$ cat config.mk
export PLATFORM = ihp-sg13g2
export DESIGN_NAME = axil_regbank
export DESIGN_NICKNAME = d
export VERILOG_FILES = /design/src/rtl/axil_regbank.sv
export SDC_FILE = /design/constraint.sdc
export NUM_CORES = 1
export LEC_CHECK = 0
export BUFFER_PORTS_ARGS = -buffer_cell sg13g2_buf_2
export CAP_MARGIN = 20
export CORE_UTILIZATION = 43
export CTS_BUF_LIST = sg13g2_buf_8
export DETAILED_ROUTE_END_ITERATION = 7
export GPL_ROUTABILITY_DRIVEN = 0
export PLACE_DENSITY_LB_ADDON = 0.08
export SYNTH_ARGS = -nofsm -noshare
export SYNTH_HDL_FRONTEND = slang
export SYNTH_SLANG_ARGS = --single-unit
$ cat constraint.sdc
create_clock -name clock -period 14 [get_ports clock]
set_input_delay 0 -clock clock [delete_from_list [all_inputs] [get_ports clock]]
set_output_delay 0 -clock clock [all_outputs]
set_load 0.01 [all_outputs]
$ cat src/rtl/axil_regbank.sv
// axil_regbank: AXI4-Lite peripheral-side register bank.
// NUM_REGS read/write registers with byte-strobe writes, exposed in parallel
// on reg_out, with a one-cycle wr_pulse per committed register write.
// Accesses outside the register window complete with SLVERR.
module axil_regbank #(
  parameter int DATA_WIDTH    = 32,
  parameter int ADDRESS_WIDTH = 32,
  parameter int NUM_REGS      = 16,
  parameter logic [ADDRESS_WIDTH-1:0] BASE_ADDR = '0
) (
  input  logic                           clock,
  input  logic                           reset,
  input  logic [ADDRESS_WIDTH-1:0]       awaddr,
  input  logic [2:0]                     awprot,
  input  logic                           awvalid,
  output logic                           awready,
  input  logic [DATA_WIDTH-1:0]          wdata,
  input  logic [DATA_WIDTH/8-1:0]        wstrb,
  input  logic                           wvalid,
  output logic                           wready,
  output logic [1:0]                     bresp,
  output logic                           bvalid,
  input  logic                           bready,
  input  logic [ADDRESS_WIDTH-1:0]       araddr,
  input  logic [2:0]                     arprot,
  input  logic                           arvalid,
  output logic                           arready,
  output logic [DATA_WIDTH-1:0]          rdata,
  output logic [1:0]                     rresp,
  output logic                           rvalid,
  input  logic                           rready,
  output logic [NUM_REGS*DATA_WIDTH-1:0] reg_out,
  output logic [NUM_REGS-1:0]            wr_pulse
);

  localparam int STRB_W   = DATA_WIDTH / 8;
  localparam int ADDR_LSB = $clog2(STRB_W);
  localparam int IDX_W    = (NUM_REGS > 1) ? $clog2(NUM_REGS) : 1;
  localparam logic [1:0] RESP_OKAY   = 2'b00;
  localparam logic [1:0] RESP_SLVERR = 2'b10;

  // Word index relative to the base; sub-word address bits drop out here.
  function automatic logic [ADDRESS_WIDTH-1:0] word_index(input logic [ADDRESS_WIDTH-1:0] addr);
    word_index = (addr - BASE_ADDR) >> ADDR_LSB;
  endfunction

  // In range only when at/above the base and the word index hits a register.
  function automatic logic addr_ok(input logic [ADDRESS_WIDTH-1:0] addr);
    addr_ok = (addr >= BASE_ADDR) && (word_index(addr) < ADDRESS_WIDTH'(NUM_REGS));
  endfunction

  logic [DATA_WIDTH-1:0]    regs_r [NUM_REGS];
  logic                     ready_en_r;
  logic                     aw_held_r;
  logic [ADDRESS_WIDTH-1:0] aw_addr_r;
  logic                     w_held_r;
  logic [DATA_WIDTH-1:0]    w_data_r;
  logic [STRB_W-1:0]        w_strb_r;
  logic                     bvalid_r;
  logic [1:0]               bresp_r;
  logic                     rvalid_r;
  logic [1:0]               rresp_r;
  logic [DATA_WIDTH-1:0]    rdata_r;
  logic [NUM_REGS-1:0]      wr_pulse_r;

  logic                     aw_hs_s;
  logic                     w_hs_s;
  logic                     ar_hs_s;
  logic                     commit_s;
  logic [ADDRESS_WIDTH-1:0] cm_addr_s;
  logic [DATA_WIDTH-1:0]    cm_data_s;
  logic [STRB_W-1:0]        cm_strb_s;
  logic [ADDRESS_WIDTH-1:0] cm_word_s;
  logic [IDX_W-1:0]         cm_idx_s;
  logic                     cm_ok_s;
  logic [ADDRESS_WIDTH-1:0] ar_word_s;
  logic [IDX_W-1:0]         ar_idx_s;
  logic                     ar_ok_s;
  logic                     unused_prot_s;

  // Protection bits carry no meaning for this peripheral.
  assign unused_prot_s = ^{awprot, arprot};

  assign awready = ready_en_r & ~aw_held_r & ~bvalid_r;
  assign wready  = ready_en_r & ~w_held_r  & ~bvalid_r;
  assign arready = ready_en_r & ~rvalid_r;

  assign aw_hs_s = awvalid & awready;
  assign w_hs_s  = wvalid  & wready;
  assign ar_hs_s = arvalid & arready;

  // Commit once both halves of a write are present, held or arriving now.
  assign commit_s = (aw_held_r | aw_hs_s) & (w_held_r | w_hs_s);

  // Select the write payload (held copy wins) and decode both addresses.
  always_comb begin
    cm_addr_s = awaddr;
    cm_data_s = wdata;
    cm_strb_s = wstrb;
    if (aw_held_r) begin
      cm_addr_s = aw_addr_r;
    end else begin
      cm_addr_s = awaddr;
    end
    if (w_held_r) begin
      cm_data_s = w_data_r;
      cm_strb_s = w_strb_r;
    end else begin
      cm_data_s = wdata;
      cm_strb_s = wstrb;
    end
    cm_word_s = word_index(cm_addr_s);
    cm_idx_s  = cm_word_s[IDX_W-1:0];
    cm_ok_s   = addr_ok(cm_addr_s);
    ar_word_s = word_index(araddr);
    ar_idx_s  = ar_word_s[IDX_W-1:0];
    ar_ok_s   = addr_ok(araddr);
  end

  // Readies open one edge after reset is released.
  always_ff @(posedge clock or posedge reset) begin
    if (reset) begin
      ready_en_r <= 1'b0;
    end else begin
      ready_en_r <= 1'b1;
    end
  end

  // Hold an AW or W payload that arrives ahead of its partner.
  always_ff @(posedge clock or posedge reset) begin
    if (reset) begin
      aw_held_r <= 1'b0;
      aw_addr_r <= '0;
      w_held_r  <= 1'b0;
      w_data_r  <= '0;
      w_strb_r  <= '0;
    end else if (commit_s) begin
      aw_held_r <= 1'b0;
      w_held_r  <= 1'b0;
    end else begin
      if (aw_hs_s) begin
        aw_held_r <= 1'b1;
        aw_addr_r <= awaddr;
      end
      if (w_hs_s) begin
        w_held_r <= 1'b1;
        w_data_r <= wdata;
        w_strb_r <= wstrb;
      end
    end
  end

  // Write response: raised at commit, held until bready is sampled.
  always_ff @(posedge clock or posedge reset) begin
    if (reset) begin
      bvalid_r <= 1'b0;
      bresp_r  <= RESP_OKAY;
    end else if (commit_s) begin
      bvalid_r <= 1'b1;
      bresp_r  <= cm_ok_s ? RESP_OKAY : RESP_SLVERR;
    end else if (bvalid_r && bready) begin
      bvalid_r <= 1'b0;
    end
  end

  // Register array update with byte strobes, plus the one-cycle write pulse.
  always_ff @(posedge clock or posedge reset) begin
    if (reset) begin
      for (int i = 0; i < NUM_REGS; i++) begin
        regs_r[i] <= '0;
      end
      wr_pulse_r <= '0;
    end else begin
      wr_pulse_r <= '0;
      if (commit_s && cm_ok_s) begin
        wr_pulse_r[cm_idx_s] <= 1'b1;
        for (int b = 0; b < STRB_W; b++) begin
          if (cm_strb_s[b]) begin
            regs_r[cm_idx_s][b*8 +: 8] <= cm_data_s[b*8 +: 8];
          end
        end
      end
    end
  end

  // Read channel: capture pre-write register contents on AR, hold until rready.
  always_ff @(posedge clock or posedge reset) begin
    if (reset) begin
      rvalid_r <= 1'b0;
      rresp_r  <= RESP_OKAY;
      rdata_r  <= '0;
    end else if (ar_hs_s) begin
      rvalid_r <= 1'b1;
      rresp_r  <= ar_ok_s ? RESP_OKAY : RESP_SLVERR;
      rdata_r  <= ar_ok_s ? regs_r[ar_idx_s] : '0;
    end else if (rvalid_r && rready) begin
      rvalid_r <= 1'b0;
    end
  end

  genvar g;
  generate
    for (g = 0; g < NUM_REGS; g++) begin : g_reg_out
      assign reg_out[g*DATA_WIDTH +: DATA_WIDTH] = regs_r[g];
    end
  endgenerate

  assign bvalid   = bvalid_r;
  assign bresp    = bresp_r;
  assign rvalid   = rvalid_r;
  assign rresp    = rresp_r;
  assign rdata    = rdata_r;
  assign wr_pulse = wr_pulse_r;

endmodule
==> results.txt, run 1 <==
The flow ran to the end, but the final reports show violations. The final reports fail on fanout limit. The count of pins over their slew limit is 0. The worst register-to-register path begins at w_held_r. The cell area reported after detailed placement came out at 61010 um2. During placement, the flow inserted port buffers numbering 669. The total placed cells including tap cells is 3002. Data arrives at the worst endpoint at 3.64 ns. For the worst flop-to-flop path, the logic depth is 7. Yosys attributes the largest share of cell area to sg13g2_dfrbpq_1 55%, sg13g2_mux2_1 16%, sg13g2_mux4_1 8.6%.

The worst setup path startpoint is w_held_r. The final critical-path required period came out at 3.387 ns. The repair_antennas step left the layout with diodes totalling 0. The number of nets with antenna violations after detailed routing is 0.

Post-CTS repair changed the size of 0 cells. The number of cells produced by synthesis is 2305. The netlist uses 34 different library cells. The final instance area came out at 64660 um2. The achievable clock frequency is 0.2953 GHz. The synthesized-area fraction occupied by ao, oa, aoi and oai cells is 0.03897. The number of max-fanout violations in the final report is 1.

The number of top-level pins came out at 682. VDD sags by at most 0.9446 mV. The required time of the critical path came out at 14.25 ns. Of the total synthesized cell area, the portion taken by XOR and XNOR cells is 0.

The number of H-tree branching levels came out at 4. The number of buffers on the longest clock path is 3. The end of the worst register-to-register path is reg_out[111]. The routed design uses 3.321 mm of Metal4 wire. The Metal3 layer wire length in the routed design is 74.79 mm.

Global routing finished with a remaining overflow of 0. The Metal2 wire length is 80.27 mm. The clock edge transition at the registers on the reported setup and hold paths came out at 0.03 ns. The hold violation count in the final report was 0. The via count normalized by instance count came out at 6.982. For this run, design rule violations remaining after detail routing come to 0. For this design, the CTS-stage hold fixing added 80 buffers. The total half-perimeter wirelength after legalization and detailed placement is 124.2 mm. The number of vias in the routed layout is 22232. STA classifies the critical path endpoint as a flop. The number of global-route vias before repair is 23638. The number of inserted filler cells in the final layout came out at 7128. The area of the mapped netlist is 56620 um2. The detailed-router iteration count before antenna repair came out at 4. In this run, synthesis produced a sequential element count of 633. The path with the worst hold slack has its endpoint at rdata[15].

The overall fraction of global-route tracks in use came out at 0.1265. The tightest min-delay check is of the in -> reg type. The initial antenna violation count came to 1. The setup TNS came out at 0 ns. Setup repair after global routing left no endpoint under its margin. Excluding fillers, the count of instances in the completed layout stands at 3184.

The worst setup skew after layout came out at 0.04492 ns. The number of rows in the core area came out at 95. TritonCTS built the clock tree. For this design the static power due to leakage is 4509 nW. The clock insertion delay at the later pin of the skew report is 0.42 ns.

The die extent in x is 397.9 um. After synthesis, the largest family of logic cells by area is multiplexers. The design received a total of 0 well taps at floorplan. The layout overhead on the synthesized area is 14.19%. The post-synthesis simple-gate area fraction came out at 0.07964. In this run the top signal layer used is Metal5. The mean instance size in the synthesized netlist came out at 24.56 um2. For flop-to-flop paths, the worst setup slack is 10.61 ns. The total wirelength of the detailed-routed design is 158.5 mm.

The worst setup path is launched from a flop. The number of warnings reported in the yosys synthesis log is 1. The largest net degree at the start of global routing is 17. The die area came out at 158300 um2. In the layout the commonest cells are 669 x sg13g2_buf_2, 633 x sg13g2_dfrbpq_1, 504 x sg13g2_mux2_1. The worst hold path begins at araddr[20].

The root buffer cell chosen for the clock tree is sg13g2_buf_8. In the finished design, the share of the clock period the worst path needs comes to 0.2419. The final net count is 3296. The share of synthesized area in the top cell type comes to 0.5477.

For this block, the initial DRC count from the detailed router was 1343. Across the run, the number of max-cap violations was 0. For this run, the register share of the synthesized area comes to 0.5477. The number of buffers created by CTS came out at 97.

The fraction of the core area covered by cells at the end of the flow came out at 0.4968. The clock sink count is 633. The detailed-route wire length per cell came out at 49.78 um. The highest net fanout along the worst path is 8. The critical path in this run is classified as reg -> reg. The initial standard-cell utilization of the core is 0.4351. The depth of the worst hold-timing path is 5. The fraction of synthesized area in multiplexers is 0.2477. For this design the ratio of total power to cell area is 62.96 nW/um2.

The leading cell type in the layout, fill and taps excluded is sg13g2_buf_2. At the pin with the least slew margin, the transition time is 1.622 ns. The number of setup buffers added after CTS is 0.

The number of setup violations in the final report came out at 0. The first global-routing pass estimated 220.7 mm of wire. The share of layout cells above drive strength 1 is 0.2707. In this run the tightest slew margin relative to its limit is 0.3531.

The die extent in y is 397.9 um. The largest area contributor in the synthesized netlist is sg13g2_dfrbpq_1. The core footprint came out at 130100 um2.
through the flow:
| step | hold slack [ns] | worst slack (ns) | total power [mW] |
|---|---|---|---|
| after floorplan | 0.07382 | 3.175 | 3.060 |
| after global placement | 0.1472 | 10.59 | 3.083 |
| after detailed placement | 0.1464 | 10.52 | 3.096 |
| after CTS | 0.003474 | 10.53 | 4.071 |
| after global routing | 0.007203 | 10.22 | 4.188 |
| final | 0.08208 | 10.61 | 4.070 |
state kept, by name, summed over array words and instances (netlist names):
name	flops
ready_en_r	1
rdata	32
wr_pulse	16
w_strb_r	4
reg_out	512
w_data_r	32
bvalid	1
w_held_r	1
aw_addr_r	30
aw_held_r	1
rresp	1
rvalid	1
bresp	1
worst max-delay path, cell delays in order (launching register included):
cell and delay, ns:
sg13g2_dfrbpq_1 0.22, sg13g2_buf_1 0.36, sg13g2_nand2_1 0.12, sg13g2_a221oi_1 0.42, sg13g2_buf_1 0.36, sg13g2_nand2_1 0.60
sg13g2_nor4_2 0.85, sg13g2_mux2_1 0.30
cell type report:
cell class | count | area [um2] | share of cell area
inverter | 152 | 827.4 | 0.01280
sequential | 633 | 31010 | 0.4796
tie | 3 | 21.77 | 0.0003367
clock buffer | 97 | 2288 | 0.03539
multi-input combinational | 1223 | 20740 | 0.3208
timing repair buffer | 1073 | 9745 | 0.1507
clock inverter | 3 | 23.59 | 0.0003648
synthesized netlist by cell type:
cell type	count
sg13g2_buf_2	103
sg13g2_o21ai_1	120
sg13g2_nor4_2	74
sg13g2_and4_1	3
sg13g2_a21oi_1	4
sg13g2_mux4_1	128
sg13g2_and3_1	13
sg13g2_nand3b_1	5
sg13g2_nand4_1	116
sg13g2_tiehi	1
sg13g2_nand2b_1	5
sg13g2_nand2_1	55
sg13g2_nand3_1	7
sg13g2_nor2_1	15
sg13g2_buf_1	85
sg13g2_nor2b_1	9
sg13g2_nor4_1	8
sg13g2_buf_8	61
sg13g2_and2_1	33
sg13g2_nand2b_2	1
sg13g2_nand2_2	18
sg13g2_or2_1	1
sg13g2_mux2_1	504
sg13g2_dfrbpq_1	633
sg13g2_a22oi_1	96
sg13g2_nor3_2	1
sg13g2_a21o_1	2
sg13g2_buf_4	34
sg13g2_or4_1	1
sg13g2_nor3_1	3
sg13g2_a221oi_1	1
sg13g2_inv_1	152
sg13g2_tielo	1
sg13g2_buf_16	12
cell families after synthesis:
logic type | Yosys count
flops | 633
mux | 632
buf+inv | 447
simple gates | 368
compound gates | 223
other cells | 2
how the worst max path moves through the flow:
stage | end | slack, ns | cells after the start
2_1_floorplan | aw_addr_r[10] | 3.18 | 1
3_3_place_gp | reg_out[73] | 10.59 | 7
3_5_place_dp | reg_out[107] | 10.52 | 7
4_1_cts | reg_out[107] | 10.53 | 7
5_1_grt | reg_out[111] | 10.22 | 7
6_report | reg_out[111] | 10.61 | 7
routing by layer:
| metal | GRT usage | vias to the layer above |
|---|---|---|
| Metal1 | - | 10736 |
| Metal2 | 0.2968 | 11076 |
| Metal3 | 0.2143 | 414 |
| Metal4 | 0.001561 | 6 |
| Metal5 | 0.0003215 | - |
power by group:
group,internal [mW],switching (mW)
clock network,0.511,0.463
registers,2.53,0.0389
logic,0.211,0.311
total,3.25,0.812
(Power assumes the default switching activity.)
==> inputs of run 2 (changes only) <==
- clock period: 14 -> 3.2 ns (I/O delays scaled with it)
==> results.txt, run 2 (synthesized netlist as in run 1, its figures left out) <==
The initial antenna violation count came out at 1. The final instance area is 65000 um2. The number of setup violations in the final report came out at 0.

The number of setup buffers added after CTS came out at 0. The count of pins over their slew limit is 0. The net count of the finished layout is 3348. Clock tree synthesis found a total of 633 sinks. The required time of the critical path came out at 3.47 ns.

The remaining max-slew budget at the tightest pin came out at 0.6833. The highest net fanout along the worst path came out at 8. The number of H-tree branching levels came out at 4. For the worst-skew pair, the clock arrives at the later sink with an insertion delay of 0.39 ns. The hold violation count in the final report was 0. The number of top-level pins came out at 682. Summed over all layers, the global routing overflow is 0.

The via count normalized by instance count is 6.979. The top cell types in the final layout, fill and taps aside, are 676 x sg13g2_buf_2, 633 x sg13g2_dfrbpq_1, 504 x sg13g2_mux2_1. The flow ran to the end, but the final reports show violations. The multi-input combinational cells in the finished layout cover a total of 20740 um2. Across all layers, the routed design uses 22577 vias. The worst hold path belongs to the class in -> reg. The final critical-path required period came out at 2.676 ns. The cell area reported after detailed placement is 61460 um2.

The total placed cells including tap cells is 3061. Timing would allow up to 0.3737 GHz. The die extent in x came out at 397.9 um. The worst setup path startpoint is aw_held_r. The clock edge transition at the registers on the reported setup and hold paths came out at 0.03 ns. The quantity of hold-fixing buffers added after cts is 75.

The inserted tap cell count is 0. The layout overhead on the synthesized area came out at 14.79%. The overall fraction of global-route tracks in use came out at 0.1284. STA classifies the critical path startpoint as a flop.

The worst setup path is captured at a flop. The core region is 130100 um2. The endpoint arrival time on the critical path is 2.94 ns. For this block, the initial DRC count from the detailed router was 1467.

Power spread over the standard cell area amounts to 274.2 nW/um2. The die extent in y came out at 397.9 um. The worst setup skew after layout is 0.01471 ns.

The final worst-path cycle share is 0.8361. Summing all flip-flop and latch instances after layout gives 31010 um2. In the final layout, the share of cells above drive strength 1 is 0.2689. The wire length of the first global-routing pass came out at 223.6 mm. The critical path ends at reg_out[463]. The number of inserted filler cells in the final layout came out at 7095. The number of rows in the core area came out at 95. The detailed-router iteration count before antenna repair came out at 5.

TritonCTS built the clock tree. Detailed placement finished with a half-perimeter wire length of 126.1 mm. Setup repair after global routing left no endpoint under its margin. The final reports fail on fanout limit.

The count of cells resized by post-cts repair is 0. The largest net degree at the start of global routing came out at 17. The count of placed standard cells in the final layout, fillers left out is 3235. The die area is 158300 um2. Leaving out fill and tap cells, the most frequent cell in the layout is sg13g2_buf_2.

At the pin with the least slew margin, the transition time is 0.7941 ns. The number of cell instances on the worst register-to-register path is 6. The analysis attributes to cell leakage a power of 4490 nW. The flip-flop count of the largest register after layout is 512.

The number of buffers on the longest clock path came out at 3. The cell at the root of the clock tree is sg13g2_buf_8. The number of global-route vias before repair was 23845. The number of buffers created by CTS came out at 97. The number of nets with antenna violations after detailed routing is 0. The startpoint of the worst register-to-register path is aw_held_r. For this run, design rule violations remaining after detail routing come to 0.

Across the run, the number of max-cap violations was 0. The total wirelength of the detailed-routed design is 160.8 mm. The setup TNS came out at 0 ns. In this run the register-to-register setup slack is 0.52 ns. The number of port buffers is 669.

The number of max-fanout violations in the final report is 1. The detailed-route wire length per cell came out at 49.70 um. The maximum vdd ir drop came out at 6.067 mV. The initial utilization of the core area, before any placement, comes to 0.4351.

Measured on the finished design, the core utilization comes to 0.4994. The worst register-to-register path ends at reg_out[463]. The worst setup path is of the reg -> reg kind. The total inserted antenna cells came out at 0.
run 2: power by group:
part,switching [mW],total [mW],internal (mW)
registers,0.170,11.2,11.1
logic,1.38,2.30,0.913
clock network,2.04,4.28,2.24
run 2: worst min-delay path by stage:
stage	start	to	slack, ns	depth (start not counted)
after floorplan	rready	rvalid	0.07	1
after global placement	rready	rvalid	0.15	2
after detailed placement	rready	rvalid	0.15	2
after CTS	araddr[6]	rdata[16]	0.0008	7
after global routing	araddr[29]	rdata[16]	0.004	7
final	araddr[20]	rdata[16]	0.06	6
run 2: final cells by class:
type                    count  area share
clock buffers              97     0.03520
multi-input cells        1223      0.3191
clock inverters             2   0.0003629
inverters                 152     0.01281
tie cells                   3   0.0003350
repair buffers           1125      0.1551
flip-flops and latches    633      0.4771
run 2: through the flow:
step | hold slack [ns] | total power [mW] | setup slack [ns]
CTS | 0.0008283 | 17.82 | 0.4794
global route | 0.003526 | 18.34 | 0.2595
finish | 0.05872 | 17.82 | 0.5244
floorplan | 0.07382 | 13.10 | 0.2894
global placement | 0.1493 | 13.52 | 0.6161
detailed placement | 0.1488 | 13.56 | 0.5164
run 2: metal layers:
layer	global-route usage	vias up	wire [um]
Metal1	-	10855	-
Metal3	0.2132	503	74680
Metal4	0.001772	5	3379
Metal2	0.3072	11214	82690
Metal5	0	-	46
run 2: critical path, cell delays in order, from the launching register on:
cell and delay [ns]:
sg13g2_dfrbpq_1 0.27, sg13g2_buf_1 0.23, sg13g2_nor2_1 0.09, sg13g2_a221oi_1 0.28, sg13g2_nand2_1 0.63, sg13g2_nor4_2 0.76
sg13g2_mux2_1 0.29
==> inputs of run 3 (changes only) <==
- clock period: 3.2 -> 2.31 ns (I/O delays scaled with it)
==> results.txt, run 3 (synthesized netlist as in run 1, its figures left out) <==
The run finished, with violations left. The final reports fail on fanout limit. The flip-flop count of the largest register after layout is 512. The core footprint came out at 130100 um2. The number of max-fanout violations in the final report is 1.

The worst register-to-register path has a depth of 7. The number of buffers created by CTS came out at 97. STA classifies the critical path startpoint as a flop. The number of vias in the routed layout is 22433. The internal portion of the total power is 19.75 mW.

The power after layout is 24.69 mW. The number of setup buffers added after CTS came out at 0. The count of cells resized by post-cts repair came out at 0. Measured along the x axis, the die boundary spans 397.9 um. The share of total power in the clock network is 0.239.

In this run the worst setup path terminates at reg_out[151]. The overall fraction of global-route tracks in use came out at 0.1275. The die area came out at 158300 um2. The worst setup path is of the reg -> reg kind. The largest net degree at the start of global routing came out at 17. The analysis attributes to net switching a power of 4.937 mW. From synthesis to final layout, the design area changed by 15.98%. The cell sitting at the root of the clock tree is a sg13g2_buf_8. The worst setup skew after layout is 0.01643 ns. The combinational fraction of design power is 0.129. In the routed design, unresolved DRC markers number 0. The relative contribution of sequential cells to total power is 0.631. The remaining max-slew budget at the tightest pin came out at 0.7563. Adding up every negative setup slack in the final design gives 0 ns.

The hold violation count in the final report is 0. The total half-perimeter wirelength after legalization and detailed placement came out at 126.3 mm. The cell leakage power came out at 4463 nW. The number of rows in the core area came out at 95. During I/O placement, the number of pins put on the boundary was 682.

The cell area reported after detailed placement came out at 62120 um2. The initial standard-cell utilization of the core is 0.4351. Leaving out fill and tap cells, the most frequent cells in the layout are 756 x sg13g2_buf_2, 633 x sg13g2_dfrbpq_1, 504 x sg13g2_mux2_1.

STA puts the critical path data arrival time at 2.30 ns. The number of setup violations in the final report is 0. The leading cell type in the layout, fill and taps excluded is sg13g2_buf_2. The final instance area came out at 65670 um2. The number of global-route vias before repair came out at 24085. The clock tree from TritonCTS is built. The final critical-path setup slack came out at 0.2693 ns. The count of pins over their slew limit is 0. Dividing total power by cell area gives a power density of 375.9 nW/um2. The via count normalized by instance count came out at 6.823. The fraction of power spent switching nets is 0.2000. The wire length of the first global-routing pass came out at 222.5 mm. CTS built an H-tree with a depth of 4. In this run the critical register-to-register path is launched from aw_held_r. Setup repair after global routing left no endpoint under its margin. The die extent in y came out at 397.9 um. The critical path starts at aw_held_r. The tightest min-delay check is of the in -> reg type.

Counting instances, the worst hold path has a depth of 7. The total inserted antenna cells came out at 0. The number of nets with antenna violations after detailed routing is 0. The share of layout cells above drive strength 1 came out at 0.2932. The number of port buffers came out at 669.

Across the placement rows, the number of tap cells is 0. At the pin with the least slew margin, the transition time is 0.6110 ns. The clock passes through at most 3 buffers. The clock sink count came out at 633. The post-route worst hold slack came out at 0.1380 ns. The initial antenna violation count is 0. The quantity of hold-fixing buffers added after cts came out at 76. The detailed-route wire length per cell is 48.64 um. After detailed routing, the total wire length is 159.9 mm.

The clock insertion delay at the later pin of the skew report came out at 0.39 ns. The final worst-path cycle share is 0.8834. The first-iteration detailed-routing DRC count came out at 1472. The final critical-path required period is 2.041 ns.

Max-cap violations in this run came to 0. The setup check on the worst reg-to-reg path leaves a slack of 0.27 ns. The achievable clock frequency is 0.4900 GHz. Global routing finished with a remaining overflow of 0. The post-placement worst setup slack came out at 0.1830 ns. The highest net fanout along the worst path came out at 8.

The clock edge transition at the registers on the reported setup and hold paths is 0.03 ns. The maximum vdd ir drop came out at 5.264 mV. The required time of the critical path is 2.57 ns.

STA classifies the critical path endpoint as a flop. The endpoint identified for the worst register-to-register timing path is reg_out[151]. The final net count came out at 3401.

The detailed-router iteration count before antenna repair came out at 5.
[run 3: cell types whose count changed in the layout (fill, tap and decap cells not counted), sizes merged]
cell	before	now
dlygate4sd3	75	76
buf	1147	1199
[run 3: cell type report]
class,instances,area (um2)
Multi-Input combinational cell,1223,20740
Clock inverter,2,23.59
Tie cell,3,21.77
Inverter,152,840.1
Clock buffer,97,2288
Timing Repair Buffer,1178,10750
Sequential cell,633,31010
Fill cell,7036,64470
[run 3: metrics by stage]
stage	std cells	utilization
after floorplan	2306	-
final	3288	0.5046
after detailed placement	3113	0.4773
after global routing	3288	0.5046
after global placement	3113	0.4773
after CTS	3288	0.5046
[run 3: how the worst min path moves through the flow]
stage,start,endpoint
final,araddr[30],rdata[14]
after global routing,araddr[30],rdata[14]
after CTS,araddr[30],rdata[15]
after floorplan,rready,rvalid
after global placement,rready,rvalid
after detailed placement,rready,rvalid
[run 3: per-layer routing]
| layer | vias up | GRT usage | wire, um |
|---|---|---|---|
| Metal5 | - | 0 | 48 |
| Metal4 | 5 | 0.003677 | 3260 |
| Metal3 | 408 | 0.2177 | 75410 |
| Metal2 | 11054 | 0.2955 | 81210 |
| Metal1 | 10966 | - | - |
[run 3: power groups by stage]
stage	Combinational, mW	Sequential, mW	Clock, mW
2_1_floorplan	2.40	15.7	0
3_3_place_gp	3.03	15.7	0
3_5_place_dp	3.08	15.7	0
4_1_cts	3.21	15.6	5.92
5_1_grt	3.47	15.6	6.32
6_report	3.19	15.6	5.91
[run 3: worst max-delay path, stage by stage (launching register included)]
cell and delay [ns]:
sg13g2_dfrbpq_1 0.26, sg13g2_buf_1 0.19, sg13g2_nand3b_1 0.12, sg13g2_o21ai_1 0.26, sg13g2_nand2_1 0.41, sg13g2_nor4_2 0.21
sg13g2_buf_2 0.26, sg13g2_mux2_1 0.20
